$ cat src/rtl/wavelet_pair_feeder.sv
// Streams even/odd sample pairs from a dual-port frame memory into the lifting wavelet core.
// Row or column pass, 2-entry credit-gated output FIFO, line gap, abort and done handshake.
//
// state   | meaning
// --------+-------------------------------------------------------------
// S_IDLE  | waiting for start; no reads, busy low
// S_RUN   | issuing pair reads whenever FIFO credit allows
// S_GAP   | counted idle cycles between lines, no reads
// S_DRAIN | all reads issued; waiting for FIFO and read pipe to empty
module wavelet_pair_feeder #(
  parameter int IMG_W    = 64,
  parameter int IMG_H    = 64,
  parameter int PIX_W    = 8,
  parameter int OUT_W    = 16,
  parameter int ADDR_W   = 16,
  parameter int LINE_GAP = 2
) (
  input  logic              clk,
  input  logic              rst_n,
  input  logic              start,
  input  logic              col_mode,
  input  logic              abort,
  output logic              busy,
  output logic              done,
  output logic              rd_en,
  output logic [ADDR_W-1:0] rd_addr_even,
  output logic [ADDR_W-1:0] rd_addr_odd,
  input  logic [PIX_W-1:0]  rd_data_even,
  input  logic [PIX_W-1:0]  rd_data_odd,
  output logic              out_valid,
  input  logic              out_ready,
  output logic [OUT_W-1:0]  out_even,
  output logic [OUT_W-1:0]  out_odd,
  output logic              out_sol,
  output logic              out_eol,
  output logic              out_eof
);

  localparam int MAXD = (IMG_W > IMG_H) ? IMG_W : IMG_H;
  localparam int CW   = $clog2(MAXD + 1);
  localparam int GW   = $clog2(LINE_GAP + 2);
  localparam int EW   = 2 * PIX_W + 3;

  localparam logic [CW-1:0] ROW_PAIRS_M1 = CW'(IMG_W / 2 - 1);
  localparam logic [CW-1:0] COL_PAIRS_M1 = CW'(IMG_H / 2 - 1);
  localparam logic [CW-1:0] ROW_LINES_M1 = CW'(IMG_H - 1);
  localparam logic [CW-1:0] COL_LINES_M1 = CW'(IMG_W - 1);
  localparam logic [GW-1:0] GAP_M1       = GW'((LINE_GAP > 0) ? LINE_GAP - 1 : 0);

  localparam logic [ADDR_W-1:0] A_1  = ADDR_W'(1);
  localparam logic [ADDR_W-1:0] A_2  = ADDR_W'(2);
  localparam logic [ADDR_W-1:0] A_W  = ADDR_W'(IMG_W);
  localparam logic [ADDR_W-1:0] A_2W = ADDR_W'(2 * IMG_W);

  typedef enum logic [1:0] {S_IDLE, S_RUN, S_GAP, S_DRAIN} state_t;

  state_t state, state_nxt;

  logic              col_q;
  logic [CW-1:0]     pair_left;
  logic [CW-1:0]     line_left;
  logic [GW-1:0]     gap_left;
  logic [ADDR_W-1:0] base, addr_e, addr_o;
  logic [ADDR_W-1:0] base_nxt;

  logic              inflight;
  logic [2:0]        tag_q;

  logic [EW-1:0]     fifo_mem [2];
  logic              wr_ptr, rd_ptr;
  logic [1:0]        count;
  logic [1:0]        occ_eff;
  logic [EW-1:0]     head;

  logic start_acc, issue, push, pop, rd_ok;
  logic line_end, frame_end, sol_now, drained;

  assign line_end  = (pair_left == '0);
  assign frame_end = line_end && (line_left == '0);
  assign sol_now   = (pair_left == (col_q ? COL_PAIRS_M1 : ROW_PAIRS_M1));

  // Credit counts the slot freed by a same-cycle pop so out_ready=1 sustains one pair per clock.
  assign pop     = out_valid && out_ready;
  assign occ_eff = count - {1'b0, pop} + {1'b0, inflight};
  assign rd_ok   = (occ_eff < 2'd2);

  assign start_acc = (state == S_IDLE) && start && !abort;
  assign issue     = (state == S_RUN) && rd_ok && !abort;
  assign push      = inflight && !abort;
  assign drained   = (count == 2'd0) && !inflight;

  always_ff @(posedge clk or negedge rst_n) begin
    if (!rst_n) state <= S_IDLE;
    else        state <= state_nxt;
  end

  always_comb begin
    state_nxt = state;
    if (abort) begin
      state_nxt = S_IDLE;
    end else begin
      case (state)
        S_IDLE:  if (start) state_nxt = S_RUN;
        S_RUN: begin
          if (issue && frame_end)                    state_nxt = S_DRAIN;
          else if (issue && line_end && LINE_GAP > 0) state_nxt = S_GAP;
        end
        S_GAP:   if (gap_left == '0) state_nxt = S_RUN;
        S_DRAIN: if (drained) state_nxt = S_IDLE;
        default: state_nxt = S_IDLE;
      endcase
    end
  end

  assign base_nxt = base + (col_q ? A_1 : A_W);

  always_ff @(posedge clk or negedge rst_n) begin
    if (!rst_n) begin
      col_q     <= 1'b0;
      pair_left <= '0;
      line_left <= '0;
      base      <= '0;
      addr_e    <= '0;
      addr_o    <= '0;
    end else if (start_acc) begin
      col_q     <= col_mode;
      pair_left <= col_mode ? COL_PAIRS_M1 : ROW_PAIRS_M1;
      line_left <= col_mode ? COL_LINES_M1 : ROW_LINES_M1;
      base      <= '0;
      addr_e    <= '0;
      addr_o    <= col_mode ? A_W : A_1;
    end else if (issue) begin
      if (line_end) begin
        pair_left <= col_q ? COL_PAIRS_M1 : ROW_PAIRS_M1;
        line_left <= line_left - 1'b1;
        base      <= base_nxt;
        addr_e    <= base_nxt;
        addr_o    <= base_nxt + (col_q ? A_W : A_1);
      end else begin
        pair_left <= pair_left - 1'b1;
        addr_e    <= addr_e + (col_q ? A_2W : A_2);
        addr_o    <= addr_o + (col_q ? A_2W : A_2);
      end
    end
  end

  always_ff @(posedge clk or negedge rst_n) begin
    if (!rst_n) begin
      gap_left <= '0;
    end else if (issue && line_end && !frame_end) begin
      gap_left <= GAP_M1;
    end else if (state == S_GAP && gap_left != '0) begin
      gap_left <= gap_left - 1'b1;
    end
  end

  // Tags travel alongside the read so they land in the FIFO with their data.
  always_ff @(posedge clk or negedge rst_n) begin
    if (!rst_n) begin
      inflight <= 1'b0;
      tag_q    <= '0;
    end else begin
      inflight <= issue;
      if (issue) tag_q <= {frame_end, line_end, sol_now};
    end
  end

  always_ff @(posedge clk or negedge rst_n) begin
    if (!rst_n) begin
      count       <= '0;
      wr_ptr      <= 1'b0;
      rd_ptr      <= 1'b0;
      fifo_mem[0] <= '0;
      fifo_mem[1] <= '0;
    end else if (abort && state != S_IDLE) begin
      count  <= '0;
      wr_ptr <= 1'b0;
      rd_ptr <= 1'b0;
    end else begin
      if (push) begin
        fifo_mem[wr_ptr] <= {tag_q, rd_data_odd, rd_data_even};
        wr_ptr           <= ~wr_ptr;
      end
      if (pop) rd_ptr <= ~rd_ptr;
      count <= count + {1'b0, push} - {1'b0, pop};
    end
  end

  assign head      = fifo_mem[rd_ptr];
  assign out_valid = (count != 2'd0);
  assign out_even  = {{(OUT_W - PIX_W){1'b0}}, head[PIX_W-1:0]};
  assign out_odd   = {{(OUT_W - PIX_W){1'b0}}, head[2*PIX_W-1:PIX_W]};
  assign out_sol   = out_valid && head[EW-3];
  assign out_eol   = out_valid && head[EW-2];
  assign out_eof   = out_valid && head[EW-1];

  assign busy         = (state != S_IDLE);
  assign done         = (state == S_DRAIN) && drained && !abort;
  assign rd_en        = issue;
  assign rd_addr_even = addr_e;
  assign rd_addr_odd  = addr_o;

endmodule
$ cat config.mk
export PLATFORM = ihp-sg13g2
export DESIGN_NAME = wavelet_pair_feeder
export DESIGN_NICKNAME = d
export VERILOG_FILES = /design/src/rtl/wavelet_pair_feeder.sv
export SDC_FILE = /design/constraint.sdc
export NUM_CORES = 1
export LEC_CHECK = 0
export CAP_MARGIN = 20
export CORE_UTILIZATION = 45
export DETAILED_ROUTE_END_ITERATION = 6
export DONT_BUFFER_PORTS = 1
export PLACE_DENSITY = 0.6
export SYNTH_ARGS = -nofsm -noshare
export SYNTH_HDL_FRONTEND = slang
export SYNTH_SLANG_ARGS = --single-unit
$ cat constraint.sdc
create_clock -name clk -period 1.7 [get_ports clk]
set_input_delay 0.255 -clock clk [delete_from_list [all_inputs] [get_ports clk]]
set_output_delay 0.255 -clock clk [all_outputs]
set_load 0.02 [all_outputs]
Word-level counts from Yosys, hierarchy flattened
Cells that the tools add are included.
{"block": "totals", "register_bits": 113, "out_inout_bits": 71, "input_bits": 22, "word_cells": 120}
{"block": "classes", "n_eq_ne": 8, "add_sub_neg": 11, "n_reduce_logical": 38, "mux": 39, "bitwise_logic": 5, "magnitude_cmp": 4}
{"operator": "two-way mux 16 bit", "n": 9}
{"operator": "two-way mux 19 bit", "n": 4}
{"operator": "two-way mux 7 bit", "n": 9}
{"operator": "bitwise mux 38 bit", "n": 1}
{"operator": "adder 16 x 7 -> 16 bit", "n": 2}
{"operator": "demux 19 bit (select 1 bit)", "n": 1}
{"operator": "logical AND 1 bit", "n": 19}
{"operator": "two-way mux 2 bit", "n": 9}
{"operator": "adder 16 bit", "n": 1}
{"operator": "adder 16 x 8 -> 16 bit", "n": 1}
{"operator": "nonzero test 2 bit", "n": 8}
{"operator": "logical NOT 7 bit", "n": 2}
{"operator": "subtractor 7 x 1 -> 7 bit, second input constant", "n": 2}
{"operator": "!= test 3 bit, second input constant", "n": 3}
{"operator": "two-way mux 8 bit", "n": 1}
{"operator": "case mux 2 bit (4 select lines)", "n": 1}
{"operator": "== test 7 x 5 -> 1 bit, second input constant", "n": 1}
{"operator": "logical NOT 2 bit", "n": 3}
{"operator": "adder 2 x 1 -> 2 bit", "n": 2}
{"operator": "== test 2 bit, second input constant", "n": 2}
{"operator": "greater-or-equal comparator 2 bit, second input constant", "n": 2}
{"operator": "two-way mux 1 bit", "n": 4}
{"operator": "!= test 4 x 2 -> 1 bit, second input constant", "n": 1}
{"operator": "NOT 1 -> 2 bit", "n": 2}
{"operator": "9 further kinds", "n": 15}

Longest topological paths before layout
{"block": "logic_depth", "word_depth": 12, "depth_mapped": 10, "mapped_depth_nobuf": 7}

Worst setup path after synthesis
OpenSTA, ideal clock, no wires.
{"block": "synth_timing", "kind": "in2reg", "startpoint": "input out_ready", "endpoint": "register addr_e[6], in the netlist rd_addr_even[6]", "setup_ns": 0.118, "setup_slack_ns": 0.438, "arrival_ns": 1.144, "path_buffers": 1, "path_stages": 7, "t_required_ns": 1.582, "path_cell_list": "nor2b_2 > mux2_1 > nor4_2 > buf_1 > nand4_1 > o21ai_1 > nand2b_1"}
{"block": "synth_between", "elab_chain_len": 7}
{"item": "from (decl)", "line_no": "31", "text": "input logic out_ready,"}
{"item": "logical AND 1 bit", "line_no": "83", "text": "assign pop = out_valid && out_ready;"}
{"item": "subtractor 2 x 1 -> 2 bit", "line_no": "84", "text": "assign occ_eff = count - {1'b0, pop} + {1'b0, inflight};"}
{"item": "adder 2 x 1 -> 2 bit", "line_no": "84"}
{"item": "less-than comparator 2 bit", "line_no": "85", "text": "assign rd_ok = (occ_eff < 2'd2);"}
{"item": "logical AND 1 bit (2 in a row)", "line_no": "88", "text": "assign issue = (state == S_RUN) && rd_ok && !abort;"}
{"item": "nonzero test 2 bit (no source line)"}
{"item": "to (signal assigned)", "line_no": "137", "text": "addr_e <= base_nxt;"}
{"item": "to (signal assigned)", "line_no": "141", "text": "addr_e <= addr_e + (col_q ? A_2W : A_2);"}
{"item": "to (decl)", "line_no": "63", "text": "logic [ADDR_W-1:0] base, addr_e, addr_o;"}
Every way passes these cells.
A chain may end at the register's enable or synchronous reset.

Final worst setup path
{"block": "layout_timing", "startpoint": "register count[0]", "endpoint": "register base[13]"}
{"block": "layout_between", "elab_chain_len": 9}
{"item": "from (decl)", "line_no": "71", "text": "logic [1:0] count;"}
{"item": "from (signal assigned)", "line_no": "185", "text": "count <= count + {1'b0, push} - {1'b0, pop};"}
{"item": "nonzero test 2 bit", "line_no": "190", "text": "assign out_valid = (count != 2'd0);"}
{"item": "logical AND 1 bit", "line_no": "83"}
{"item": "subtractor 2 x 1 -> 2 bit (*)", "line_no": "84"}
{"item": "adder 2 x 1 -> 2 bit (*)", "line_no": "84"}
{"item": "less-than comparator 2 bit (*)", "line_no": "85"}
{"item": "logical AND 1 bit (*) (2 in a row)", "line_no": "88"}
{"item": "nonzero test 2 bit (no source line) (*)"}
{"item": "AND reduction 2 bit (no source line) (*)"}
{"item": "to (signal assigned)", "line_no": "136", "text": "base <= base_nxt;"}
{"item": "to (decl)", "line_no": "63"}
Mark *: on every way between the ends. The rest lies on a longest branch, timed or not.

==> results by group <==
Clock network
  • Register clock-pin slew on the reported worst setup and hold paths: 0.02 ns
  • Worst-Skew Late Latency: 0.37 ns
  • CTS root buf: buf_8
  • Max clock buf depth: 3
  • CTS tree: built
  • Clock Sinks: 113
  • # H-tree levels: 5
  • Inserted Clock Buffers: 49

Worst setup path
  • Setup crit end kind: register
  • CP most frequent cell: o21ai_1
  • Reg2Reg Setup Slack: 0.14 ns
  • Startpoint types: register
  • CP arrival: 1.79 ns
  • Crit-path slowest cell: nor4_2
  • CP required: 1.93 ns
  • Critical path, cell by cell: nor2b_2, buf_1, mux2_1, nor4_2, buf_8, buf_2, and2_1, o21ai_1, o21ai_1
  • Crit path largest cell delay: 0.25 ns
  • CP Max Fanout: 8
  • Critical path class: reg2reg

Yosys
  • Synth cell count leaders: 113 x dfrbpq_1, 79 x o21ai_1, 59 x mux2_1, 56 x nand2_1, 45 x buf_1
  • Post-synthesis sequential area ratio: 46.9%
  • Seq cells post-synth: 113
  • Synth top area share: 46.9%
  • Mapped Cells: 720
  • Mapped cell area: 11800 um2
  • Top_reg_cell synth: dfrbpq_1
  • Post-synthesis cell type with the largest combined area: dfrbpq_1
  • Most frequent cell after synthesis: dfrbpq_1
  • Syn_area_per_cell: 16.4 um2
  • Largest cells by area after synthesis: dfrbpq_1 47%, mux2_1 9.1%, o21ai_1 6.1%, nand2_1 3.4%, xnor2_1 3.1%
  • Syn. warnings: 1
  • Distinct cells, synth: 36

Place
  • Port Buffer Count: 0
  • RePlAce Congestion: 0.531
  • Detail Placement HPWL: 16.9 mm

Global routing
  • Tot GR Track Use: 8.32%
  • Antenna violations before repair: 0
  • First-pass GRT wire length: 37.4 mm
  • Vias in the first global route: 5492
  • Largest net degree at the start of global routing: 114
  • Grt ovf: 0

Die
  • Die area: 38800 um2
  • Core box area: 25600 um2
  • Tap cell count: 0
  • Starting density of the core: 46.1%
  • # rows: 42
  • Die Width: 197 um
  • Die Ht: 197 um
  • I/O Pins: 93

STA
  • Min Hold Slack: 0.00624 ns
  • Hold Fails Final Rpt: 0
  • Worst slew pin tran: 0.310 ns
  • Clock skew: 0.00794 ns
  • Post-layout minimum cycle time: 1.56 ns
  • RSZ-0062 raised after global routing: no
  • Crit share post-route: 91.7%
  • Setup violations, final: 0
  • F_max: 641 MHz
  • Slew Limit Fails: 0
  • Final setup TNS: 0 ns
  • Pins over their fanout limit: 1
  • Slew margin rel.: 87.6%

Detailed routing
  • Drt first-iter violations: 360
  • DR WL/cell: 29.4 um
  • Initial DRT Pass Iterations: 4
  • Vias: 5395
  • Routed Antenna Nets: 0
  • Vias/cell: 6.60
  • Routed WL: 24.1 mm
  • DRC viols: 0

Layout
  • ANT cells: 0
  • Fill count: 1400
  • Final net count: 827
  • Fraction of layout cells with a size suffix above 1: 9.66%
  • Area Overhead vs Synth: 16.2%

Flow run
  • Max_cap viols: 0

Pwr
  • Sw Share: 19.5%
  • Power Dens Cells: 663 nW/um2
  • Switching power total: 1.77 mW
  • Peak supply drop: 11200 uV
  • Leakage power: 840 nW
  • Sequential power share: 47.4%
  • Clock share of power: 43.4%
  • Total Power: 9.09 mW
  • Logic pwr share: 9.2%
  • Int Pwr: 7.31 mW

Outcome
  • Failing checks: max-fanout violations
  • Status: finished, violations left

Worst hold path
  • Hold crit path type: in2async
[cell type report]
| type | count | area [um2] | share of cell area (%) |
|---|---|---|---|
| Inverter | 28 | 160 | 1.16 |
| Sequential cell | 113 | 5540 | 40.4 |
| Clock buffer | 49 | 1500 | 11.0 |
| Timing Repair Buffer | 99 | 951 | 6.93 |
| Tie cell | 16 | 116 | 0.847 |
| Multi-Input combinational cell | 498 | 5360 | 39.1 |
| Clock inverter | 15 | 81.6 | 0.595 |
[path summary, 6_finish.rpt]
path / cells after the start / to / startpoint
setup reg to reg: 9 / base[13]$_DFFE_PN0P_ / count[0]$_DFF_PN0_
min in group clk: 1 / fifo_mem[14]$_DFFE_PN0P_ / rd_data_odd[6]
setup / recovery: 9 / base[13]$_DFFE_PN0P_ / count[0]$_DFF_PN0_
hold reg to reg: 2 / tag_q[0]$_DFFE_PN0P_ / tag_q[0]$_DFFE_PN0P_
hold / removal: 0 / base[15]$_DFFE_PN0P_ / rst_n
max in group asynchronous: 0 / base[14]$_DFFE_PN0P_ / rst_n
[metrics by stage]
step                      util (%)  cells  cell area [um2]  setup slack [ns]
after floorplan                  -    735            11900             0.438
after global placement        46.0    730            11800             0.175
after detailed placement      46.0    730            11800             0.152
after CTS                     53.2    810            13600           -0.0153
after global routing          53.6    818            13700           0.00710
final                         53.6    818            13700             0.141
[registers in the layout, indices dropped and copies added (netlist names)]
register      flops
gap_left          2
rd_addr_odd      16
rd_ptr            1
wr_ptr            1
state             2
line_left         7
base             16
col_q             1
pair_left         7
inflight          1
count             2
tag_q             3
fifo_mem         38
rd_addr_even     16
[logic make-up after synthesis]
| group | share of synthesized area, % |
|---|---|
| AND/OR/NAND/NOR | 20.3 |
| multiplexers | 9.07 |
| buffers and inverters | 7.63 |
| AO/OA/AOI/OAI | 11.7 |
| other | 0.0615 |
| XOR/XNOR | 4.31 |
| flip-flops | 46.9 |
[worst max-delay path: cells and delay by family, from the launching register on]
family / cells / cell delay (ns)
simple gates: 3 / 0.53
buf+inv: 3 / 0.38
flops: 1 / 0.21
mux: 1 / 0.19
compound gates: 2 / 0.10
[cell usage in the layout (no fill, tap or decap), types with 11 or more instances in the layout]
cell	instances
xnor2_1	25
nand2_1	56
dlygate4sd3_1	16
buf_16	16
nor2_1	34
nand2b_1	22
a21o_1	11
tielo	16
nor3_1	16
dfrbpq_1	113
o21ai_1	79
nand4_1	26
buf_1	69
mux2_1	59
inv_1	41
buf_8	35
and2_1	19
nand3_1	38
a21oi_1	38
[routing by layer]
metal | up-vias | track usage [%] | wire [um]
Metal1 | 2732 | - | -
Metal2 | 2558 | 21.3 | 12900
Metal3 | 105 | 12.8 | 10700
Metal4 | 0 | 0.0686 | 536
Metal5 | - | 0 | 0
[power by group through the flow]
| stage | logic, mW | registers (mW) | clock network (mW) |
|---|---|---|---|
| after floorplan | 0.681 | 4.27 | 0 |
| after global placement | 0.798 | 4.32 | 0 |
| after detailed placement | 0.800 | 4.34 | 0 |
| after CTS | 0.835 | 4.31 | 3.96 |
| after global routing | 0.911 | 4.35 | 4.12 |
| final | 0.837 | 4.31 | 3.94 |
[what timing repair did]
action / CTS / global route
hold buffers: 16 / 0
endpoints found under the hold margin: 31 / 0
resized for setup: 3 / 6
setup endpoints to repair: 2 / 2
pin swaps: 1 / 2
setup buffers: 0 / 8
Power figures use the tool's default switching activity.
